==> src/rtl/fetch_ctrl.sv <==
// Purpose: instruction fetch sequencer between the PC register and an Avalon-MM instruction port.
// Latency: one FETCH cycle plus one EXEC cycle per instruction when the bus and datapath never stall.
// Backpressure: waitrequest holds FETCH with the request stable; stall holds EXEC and withholds pc_en.
module fetch_ctrl #(
  parameter logic [31:0] RESET_VECTOR = 32'hBFC00000,
  parameter logic [31:0] HALT_ADDR    = 32'h00000000
) (
  input  logic        clk,
  input  logic        reset,
  input  logic [31:0] pc,
  output logic        pc_en,
  output logic [31:0] address,
  output logic        read,
  output logic [3:0]  byteenable,
  input  logic        waitrequest,
  input  logic [31:0] readdata,
  input  logic        stall,
  output logic [31:0] instr,
  output logic        instr_valid,
  output logic        active
);

  typedef enum logic [1:0] {
    IDLE  = 2'd0,
    FETCH = 2'd1,
    EXEC  = 2'd2,
    HALT  = 2'd3
  } state_t;

  state_t state;
  state_t state_nxt;
  logic   capture;
  logic   at_halt;

  // The PC register owns the reset vector; a misaligned value could never be fetched
  // as a whole word, so reject it when the design is elaborated.
  if (RESET_VECTOR[1:0] != 2'b00) begin : g_bad_reset_vector
    $error("fetch_ctrl: RESET_VECTOR must be word aligned");
  end

  // Exact 32-bit match; no masking of low bits.
  assign at_halt = (pc == HALT_ADDR);

  // State register; reset drops straight to IDLE from any state, HALT included.
  always_ff @(posedge clk or negedge reset) begin
    if (!reset) begin
      state <= IDLE;
    end else begin
      state <= state_nxt;
    end
  end

  // Instruction latch: loaded only on the edge that completes a read, cleared by reset
  // so a response that arrives while in reset is never taken.
  always_ff @(posedge clk or negedge reset) begin
    if (!reset) begin
      instr <= 32'h0;
    end else if (capture) begin
      instr <= readdata;
    end
  end

  // Next-state and outputs; all outputs decode from state so reset silences them at once.
  always_comb begin
    state_nxt   = state;
    read        = 1'b0;
    address     = 32'h0;
    byteenable  = 4'h0;
    pc_en       = 1'b0;
    instr_valid = 1'b0;
    active      = 1'b0;
    capture     = 1'b0;
    case (state)
      IDLE: begin
        state_nxt = FETCH;
      end
      FETCH: begin
        active = 1'b1;
        if (at_halt) begin
          state_nxt = HALT;
        end else begin
          // Request stays asserted and stable for as long as the slave stalls.
          read       = 1'b1;
          address    = pc;
          byteenable = 4'hF;
          if (!waitrequest) begin
            capture   = 1'b1;
            state_nxt = EXEC;
          end
        end
      end
      EXEC: begin
        active      = 1'b1;
        instr_valid = 1'b1;
        // The PC advances on the single cycle the datapath accepts the instruction.
        if (!stall) begin
          pc_en     = 1'b1;
          state_nxt = FETCH;
        end
      end
      HALT: begin
        state_nxt = HALT;
      end
      default: begin
        state_nxt = IDLE;
      end
    endcase
  end

endmodule

==> config.mk <==
export PLATFORM = ihp-sg13g2
export DESIGN_NAME = fetch_ctrl
export DESIGN_NICKNAME = d
export VERILOG_FILES = /design/src/rtl/fetch_ctrl.sv
export SDC_FILE = /design/constraint.sdc
export NUM_CORES = 1
export LEC_CHECK = 0
export BUFFER_PORTS_ARGS = -buffer_cell sg13g2_buf_4
export CAP_MARGIN = 10
export CORE_ASPECT_RATIO = 0.7
export CORE_UTILIZATION = 43
export CTS_BUF_LIST = sg13g2_buf_4 sg13g2_buf_8
export CTS_CLUSTER_DIAMETER = 100
export DETAILED_ROUTE_END_ITERATION = 16
export PLACE_DENSITY = 0.81
export SYNTH_ARGS = -nofsm -noshare
export SYNTH_HDL_FRONTEND = slang
export SYNTH_SLANG_ARGS = --single-unit
==> constraint.sdc <==
create_clock -name clk -period 1.4 [get_ports clk]
set_input_delay 0.28 -clock clk [delete_from_list [all_inputs] [get_ports clk]]
set_output_delay 0.28 -clock clk [all_outputs]
set_load 0.05 [all_outputs]
== After elaboration in Yosys (flattened, before gate mapping) ==
Cells that the tools add are included.

* Word-level logic and storage cells: 28
* Register bits after elaboration: 34
* Output and inout port bits: 72

* Reduce and logical (&&, ||, !) cells: 4
* Multiplexer cells: 17
* Equality and inequality tests: 5

{| class="wikitable"
|+ Operator list
! operator !! number
|-
| 32-bit two-way mux || 2
|-
| 32-bit zero test || 1
|-
| 1-bit two-way mux || 9
|-
| 4-bit two-way mux || 2
|-
| 2-bit one-hot mux with 4 select lines || 1
|-
| 2-bit two-way mux || 3
|-
| 2-bit == test (second input constant) || 2
|-
| 3-bit inequality test (second input constant) || 1
|-
| 2-bit by 1-bit == test with 1-bit output (second input constant) || 1
|-
| 2-bit zero test || 1
|-
| 2-bit inequality test (second input constant) || 1
|-
| 2-bit AND reduction || 1
|-
| 2-bit OR reduction || 1
|}

== Depth between registers and ports, before layout ==
Gate-level depths: netlist (run 1).

* Depth after elaboration: 3
* Gate-level depth with buffers: 7
* Mapped depth without buffers: 4

== Worst setup path before layout (run 1) ==
No wires, ideal clock.

* Path type: input -> output
* Start point: in pc[20]
* End point: out byteenable[0]
* Arrival: 1,107 ps
* Data required time: 1,120 ps
* Slack: 13 ps
* Cell stages on the path: 5
* Cell sequence: nor4_2 nand4_1 o21ai_1 inv_1 buf_1

* Longest elaborated chain between the ends: 3

{| class="wikitable"
|+ Ends and longest elaborated chain
! what !! RTL line !! RTL
|-
| start: declaration || 10 || <nowiki>input logic [31:0] pc,</nowiki>
|-
| 32-bit zero test || 42 || <nowiki>assign at_halt = (pc == HALT_ADDR);</nowiki>
|-
| 4-bit two-way mux || 79 || <nowiki>if (at_halt) begin</nowiki>
|-
| 4-bit two-way mux || 73 || <nowiki>case (state)</nowiki>
|-
| end: declaration || 14 || <nowiki>output logic [3:0] byteenable,</nowiki>
|}

No other way between the ends.

== Worst setup path after layout (run 1) ==
* Start point: in pc[24]
* End point: out byteenable[3]

The elaborated chain is that of the path after synthesis.

==> results.yml, run 1 <==
drt:
  num_vias: 1514
  drt_iter0_markers: 46
  wl_per_cell_um: 29.96
  viasPerCell: 5.098
  antenna_left: 0
  drt_first_pass_iters: 4
  wl_metal4_um: 11
  wl_metal2_um: 5491
  drc: 0
  wirelength_um: 8899
  wl_metal3_um: 3396
synth:
  ys_seq_area_share_pct: 54.32
  synthDistinctLibCells: 19
  syn_avg_cell_area_um2: 22.88
  yosys_register_bits: 34
  synthCells: 134
  synth_fp_nets: 202
  synthesis.area_um2: 3066
  ys_warn_count: 1
global_route:
  overflow: 0
  grt.total_usage_pct: 8.482
  grt_max_degree: 9
  antenna_found_initial: 0
  grt_pass1_vias: 1668
  grt_pass1_wl_um: 13020
finish:
  final_cell_area_um2: 5305
  area_growth_pct: 73.02
  layout_commonest_cell: "buf_4"
  drive_gt1_share_pct: 57.24
  num_antenna_cells: 0
  fin_nets: 361
  mostFrequentLayoutCells: "148 x buf_4, 34 x dfrbpq_1, 32 x and2_1, 30 x mux2_1, 11 x buf_1"
  instances_no_fill: 297
timing:
  drv_fanout: 0
  worst_pin_slew_ps: 214.3
  hold_viol_final: 0
  slew_viol_final: 0
  hold_ws_ps: 234.0
  setup_viol_count_final: 0
  fin_crit_ps: 1351
  fmax_mhz: 740.1
  fin_worst_skew_ps: 4.266
  relSlewSlack_pct: 91.45
  fin_crit_sh_pct: 96.52
  rsz0062_at_grt: "yes"
floorplanning:
  core_um2: 6826
  initial_core_util_pct: 44.92
  taps: 0
  rows: 18
  dieArea_um2: 14360
  ios: 140
  die_x_um: 135.9
  die_y_um: 105.7
pwr:
  internal-power_mw: 3.532
  swShare_pct: 37.94
  p_per_area_nw_per_um2: 1073
  p_leak_nw: 154.1
  total_power_mw: 5.692
  ir_worst_vdd_uv: 10790
  p_comb_share_pct: 54.0
  clockPowerShare_pct: 8.4
  switchingPower_mw: 2.160
  pwr-share-seq_pct: 37.6
placed_design:
  dp_cells: 279
  routabilityCongestion: 0.5675
  post_dp_cell_area_um2: 5113
  place.detailed.hpwl_um: 7855
  io_buffers: 139
cts:
  clk_pin_slew_ps: 40
  insertion_delay_ps: 220
  cts_max_level: 3
  cts_sinks: 34
  cts_root_buf: "buf_4"
  cts_tree: "built"
  cts_buffers: 9
  cts_buffer_depth: 2
critical_path:
  path_max_fanout: 5
  crit_path_end_kind: "output port"
  worst_ep_required_time_ps: 1120
  cp.arrival_ps: 1070
  criticalPathCategory: "input pin to output port"
  cp-start-kind: "input pin"
job:
  drv_cap: 0
run_status:
  outcome: "finished, final reports clean"
hold_path:
  worstHoldPathType: "input pin to flip-flop"
==> cell families after synthesis <==
kind of cell | after synthesis | share of synthesized area (%)
simple gates | 49 | 17.57
flops | 34 | 54.32
mux | 32 | 19.05
buf+inv | 14 | 7.515
compound gates | 5 | 1.537
==> layer usage <==
layer   global-route usage [%]  vias to the layer above  part of all wire [%]
Metal4                       0                        0                  0.12
Metal3                   12.36                        8                    38
Metal5                       0                        -                     0
Metal2                   22.86                      696                    62
Metal1                       -                      810                     -
==> power by group through the flow <==
| stage | combinational, mW | sequential, mW | clock, mW |
|---|---|---|---|
| 2_1_floorplan | 1.16 | 2.85 | 0 |
| 3_3_place_gp | 3.06 | 2.14 | 0 |
| 3_5_place_dp | 3.08 | 2.15 | 0 |
| 4_1_cts | 3.09 | 2.15 | 0.491 |
| 5_1_grt | 3.20 | 2.18 | 0.533 |
| 6_report | 3.07 | 2.14 | 0.480 |
==> worst max-delay path, stage by stage <==
cell     delay (ps)
buf_4            60
nor4_2          160
nand4_1         160
buf_1           110
o21ai_1         110
inv_2            70
buf_4           120
==> Yosys cell counts, drive strengths merged <==
cell,count,area share [%]
nand2b,2,0.59
inv,2,0.36
nand4,2,0.71
a22oi,1,0.35
dfrbpq,34,54
a21oi,2,0.59
and2,32,9.5
nor2,1,0.24
buf,12,7.2
nor2b,3,0.89
or2,1,0.36
o21ai,2,0.59
mux2,32,19
nor4,8,5.3
==> registers in the layout, summed over array words and instances (netlist names) <==
signal and cells:
state 2, instr 32
==> through the flow <==
stage               util, %  setup slack, ps  TNS [ps]
floorplan                 -            13.10         0
global placement      74.91            30.16         0
detailed placement    74.91            12.09         0
CTS                   77.35            11.87         0
global route          77.72           -31.80    -174.8
finish                77.72            48.75         0
==> area by class of cell <==
type                       instances  area [um^2]
multi-input combinational         86         1174
timing repair buffer             160         2290
inverter                           2        12.70
clock inverter                     6        32.66
fill                             279         1520
sequential                        34         1666
clock buffer                       9        130.6
==> what timing repair did <==
| item | in CTS | in global routing |
|---|---|---|
| hold buffers | 0 | 0 |
| endpoints found under the setup margin | 11 | 23 |
| resized for setup | 1 | 2 |
| setup buffers | 0 | 3 |
==> final timing paths <==
| kind | slack (ps) | depth (start not counted) | end | start |
|---|---|---|---|---|
| setup / recovery | 50 | 7 | byteenable[3] | pc[24] |
| hold / removal | 230 | 2 | state[0] | stall |
| setup reg to reg | 270 | 7 | instr[2] | state[0] |
| hold reg to reg | 300 | 2 | state[1] | state[0] |
| max in group asynchronous | 750 | 3 | instr[10] | reset |
| min in group asynchronous | 270 | 1 | instr[29] | reset |
Power figures use the tool's default switching activity.
==> inputs of run 2 (changes only) <==
- CORE_UTILIZATION: 43 -> 39
- PLACE_DENSITY: 0.81 -> 0.77
- clock period: 1.4 -> 1.1 ns (I/O delays scaled with it)
==> run 2 against run 1 <==
  * The flow now finishes with violations (negative setup slack)
  * Die area rose by 7.2%
  * Non-clock buffer count rose by 22
  * Clock power rose by 29%
  * Total power rose by 41%
  * Sequential share of layout area fell by 4.3 points
  * Critical endpoint unchanged
  * Highest routed layer unchanged
==> results.yml, run 2 (same netlist as run 1, synthesis figures left out) <==
critical_path:
  rrSetupSlack_ps: 40
  r2r_start: "state[0]"
  reg2reg_depth: 6
  path_delay_family: "buffers and inverters"
  cpMaxStageDelayCell: "nor4_2"
  critPathMaxStageDelay_ps: 170
  criticalPathCategory: "input pin to output port"
  worst_ep_required_time_ps: 880
  cp-start-kind: "input pin"
  r2r-end: "instr[3]"
  crit_path_end_kind: "output port"
  path_max_fanout: 5
  path_buf_inv: 5
  cp_cell_sequence: "buf_4 > nor4_2 > nand4_1 > buf_2 > buf_2 > o21ai_1 > inv_2 > buf_4"
  cp.arrival_ps: 1150
global_route:
  grt.total_usage_pct: 8.606
  antenna_found_initial: 0
  overflow: 0
  grt_pass1_vias: 1725
  grt_max_degree: 9
  grt_pass1_wl_um: 13930
run_status:
  violations: "negative setup slack"
  outcome: "complete, but fails checks"
cts:
  cts_root_buf: "buf_4"
  insertion_delay_ps: 230
  cts_buffer_depth: 2
  cts_sinks: 34
  ctsHoldBuffers: 0
  cts_tree: "built"
  clk_pin_slew_ps: 40
  cts_buffers: 9
  cts_max_level: 3
placed_design:
  io_buffers: 139
  place.detailed.hpwl_um: 7878
  post_dp_cell_area_um2: 5158
  routabilityCongestion: 0.5500
  place_worst_setup_slack_ps: -278.1
hold_path:
  hold_path_end: "state[0]"
  min_from: "stall"
  hold_depth: 2
  worstHoldPathType: "input pin to flip-flop"
finish:
  reg_top3: "instr x32, state x2"
  layout_commonest_cell: "buf_4"
  final_cell_area_um2: 6154
  mostFrequentLayoutCells: "109 x buf_4, 48 x buf_8, 34 x dfrbpq_1, 30 x mux2_1, 25 x and2_1"
  area_growth_pct: 100.7
  fin_nets: 383
  largest_reg_flops: 32
  num_antenna_cells: 0
  drive_gt1_share_pct: 59.87
  final_core_util_pct: 81.15
  top_register: "instr"
drt:
  wirelength_um: 10430
  drt_first_pass_iters: 4
  drt_iter0_markers: 91
  drc: 0
  viasPerCell: 5.197
  num_vias: 1658
  wl_per_cell_um: 32.69
  antenna_left: 0
timing:
  slew_viol_final: 0
  rsz0062_at_grt: "yes"
  fin_tns_setup_ps: -7334
  fin_crit_ps: 1372
  hold_viol_final: 0
  relSlewSlack_pct: 91.60
  fin_crit_sh_pct: 124.7
  setup_viol_count_final: 70
  fin_worst_skew_ps: 2.834
  fmax_mhz: 729.0
  drv_fanout: 0
  setup_ws_ps: -271.8
  hold_ws_ps: 158.6
  worst_pin_slew_ps: 210.7
floorplanning:
  core_um2: 7584
  die_y_um: 109.2
  initial_core_util_pct: 40.43
  taps: 0
  rows: 19
  ios: 140
  dieArea_um2: 15390
  die_x_um: 141.0
pwr:
  p_leak_nw: 176.4
  internal-power_mw: 5.088
  swShare_pct: 36.42
  switchingPower_mw: 2.914
  ir_worst_vdd_uv: 14360
  pwr-share-seq_pct: 34.0
  p_per_area_nw_per_um2: 1300
  clockPowerShare_pct: 7.7
  p_comb_share_pct: 58.2
job:
  drv_cap: 0
==> run 2: changes by cell type in the layout (fill, tap and decap cells not counted), sizes merged <==
cell and change:
buf +22
==> run 2: layout make-up <==
| type | count | area, um^2 |
|---|---|---|
| clock buffers | 9 | 130.6 |
| multi-input cells | 86 | 1207 |
| fillers | 277 | 1430 |
| clock inverters | 6 | 32.66 |
| inverters | 2 | 12.70 |
| repair buffers | 182 | 3106 |
| flip-flops and latches | 34 | 1666 |
==> run 2: per-layer routing <==
| layer | vias to the layer above | GRT usage, % | routed length [um] |
|---|---|---|---|
| Metal5 | - | 0 | 0 |
| Metal4 | 0 | 0 | 172 |
| Metal3 | 27 | 12.83 | 3958 |
| Metal2 | 770 | 22.69 | 6296 |
| Metal1 | 861 | - | - |
==> run 2: through the flow <==
step	power [mW]	std cells
after floorplan	5.154	134
after global placement	6.562	295
after detailed placement	6.583	295
after CTS	7.816	314
after global routing	8.275	319
final	8.002	319
==> run 2: power groups by stage <==
stage                     Combinational [mW]  Clock [mW]  Sequential (mW)
final                                   4.66       0.619             2.72
after global routing                    4.82       0.676             2.78
after CTS                               4.46       0.628             2.73
after detailed placement                3.84           0             2.74
after global placement                  3.81           0             2.75
after floorplan                         1.52           0             3.63
==> run 2: worst max-delay path by stage <==
| stage | startpoint | endpoint | depth (start not counted) |
|---|---|---|---|
| 2_1_floorplan | pc[0] | byteenable[0] | 5 |
| 3_3_place_gp | pc[21] | instr[10] | 7 |
| 3_5_place_dp | pc[21] | instr[12] | 7 |
| 4_1_cts | pc[1] | byteenable[3] | 8 |
| 5_1_grt | pc[10] | byteenable[3] | 8 |
| 6_report | pc[4] | byteenable[3] | 8 |
==> run 2: worst register-to-register path, stage by stage, from the launching register on <==
cell      delay (ps)
dfrbpq_1         190
nor2b_2          160
nor2b_1          150
o21ai_1           90
buf_8            130
buf_16            90
mux2_1           130
==> run 2: timing repair <==
| item | in CTS | in global routing |
|---|---|---|
| pin swaps | 32 | 3 |
| setup endpoints to repair | 53 | 72 |
| resized for setup | 56 | 29 |
| setup buffers | 4 | 5 |
==> inputs of run 3 (changes only) <==
- RECOVER_POWER: unset -> 50
==> run 3 against run 2 <==
  * Via count down 0.42%
  * Combinational power is essentially flat
  * The run still ends with negative setup slack unresolved
  * Sequential cell count unchanged
  * Global-route usage did not move
  * Die area unchanged
==> results.yml, run 3 (same netlist as run 1, synthesis figures left out) <==
global_route:
  grt_pass1_vias: 1725
  grt_pass1_wl_um: 13930
  overflow: 0
  grt_max_degree: 9
  grt.total_usage_pct: 8.606
  antenna_found_initial: 0
job:
  drv_cap: 0
timing:
  worst_pin_slew_ps: 237.2
  relSlewSlack_pct: 90.54
  rsz0062_at_grt: "yes"
  setup_ws_ps: -272.1
  hold_ws_ps: 158.1
  fin_crit_sh_pct: 124.7
  slew_viol_final: 0
  fin_crit_ps: 1372
  drv_fanout: 0
  setup_viol_count_final: 70
  fmax_mhz: 728.8
  fin_worst_skew_ps: 3.179
  hold_viol_final: 0
critical_path:
  rrSetupSlack_ps: 40
  criticalPathCategory: "input pin to output port"
  cp-start-kind: "input pin"
  cp.arrival_ps: 1150
  crit_path_end_kind: "output port"
  path_max_fanout: 5
  worst_ep_required_time_ps: 880
floorplanning:
  ios: 140
  die_x_um: 141.0
  core_um2: 7584
  die_y_um: 109.2
  initial_core_util_pct: 40.43
  dieArea_um2: 15390
  taps: 0
  rows: 19
placed_design:
  place.detailed.hpwl_um: 7878
  place_worst_setup_slack_ps: -278.1
  post_dp_cell_area_um2: 5158
  io_buffers: 139
  routabilityCongestion: 0.5500
run_status:
  outcome: "complete, but fails checks"
  violations: "negative setup slack"
drt:
  viasPerCell: 5.176
  wl_per_cell_um: 32.68
  antenna_left: 0
  wirelength_um: 10430
  drc: 0
  wl_metal4_um: 190
  drt_first_pass_iters: 4
  wl_metal2_um: 6293
  num_vias: 1651
  wl_metal3_um: 3943
  drt_iter0_markers: 91
finish:
  fin_nets: 383
  largest_reg_flops: 32
  seq_area_um2: 1666
  mostFrequentLayoutCells: "108 x buf_4, 48 x buf_8, 34 x dfrbpq_1, 30 x mux2_1, 25 x and2_1"
  drive_gt1_share_pct: 59.25
  num_antenna_cells: 0
  layout_commonest_cell: "buf_4"
  n_fill_cell: 277
  final_core_util_pct: 81.03
  final_cell_area_um2: 6145
  multi_input_area_um2: 1207
  reg_top3: "instr x32, state x2"
  area_growth_pct: 100.4
  top_register: "instr"
cts:
  cts_max_level: 3
  clk_pin_slew_ps: 40
  cts_buffer_depth: 2
  cts_buffers: 9
  cts_tree: "built"
  cts_root_buf: "buf_4"
  ctsHoldBuffers: 0
  cts_sinks: 34
  insertion_delay_ps: 230
pwr:
  p_per_area_nw_per_um2: 1302
  total_power_mw: 8.000
  ir_worst_vdd_uv: 14350
  p_leak_nw: 176.8
hold_path:
  worstHoldPathType: "input pin to flip-flop"
[run 3: cell types whose count changed in the layout (fill, tap and decap cells not counted)]
cell,before,now
buf_1,22,24
buf_4,109,108
buf_2,5,4
[run 3: final timing paths]
check | startpoint | endpoint | cells past startpoint
worst min-delay path | stall | state[0] | 2
worst min register to register | instr[20] | instr[20] | 1
worst max register to register | state[0] | instr[3] | 6
min in group asynchronous | reset | instr[19] | 1
max in group asynchronous | reset | instr[9] | 2
worst max-delay path | pc[4] | byteenable[3] | 8
[run 3: power breakdown]
| part | switching, mW | internal (mW) |
|---|---|---|
| clock | 0.303 | 0.315 |
| sequential | 0.225 | 2.50 |
| combinational | 2.39 | 2.27 |
| total | 2.91 | 5.09 |
[run 3: routing by layer]
layer | share of wire [%] | track usage, % | up-vias
Metal5 | 0 | 0 | -
Metal4 | 1.8 | 0 | 0
Metal3 | 38 | 12.83 | 24
Metal2 | 60 | 22.69 | 765
Metal1 | - | - | 862
[run 3: repair_timing]
item                       CTS  global route
setup endpoints to repair   53            72
gates cloned                 0             0
setup buffers                4             5
resized for setup           56            29
pin swaps                   32             3
[run 3: worst max-delay path, cell delays in order]
cell	delay, ps
buf_4	60
nor4_2	170
nand4_1	160
buf_2	110
buf_2	80
o21ai_1	130
inv_2	90
buf_4	130
[run 3: metrics by stage]
step / cells / setup TNS (ps)
final: 319 / -7318
after global routing: 319 / -11530
after CTS: 314 / -4476
after detailed placement: 295 / -8607
after global placement: 295 / -7920
after floorplan: 134 / -1679
[run 3: final cells by class]
type | instances | area share (%)
clock inverter | 6 | 0.5314
clock buffer | 9 | 2.126
sequential | 34 | 27.10
timing repair buffer | 182 | 50.40
multi-input combinational | 86 | 19.63
inverter | 2 | 0.2067
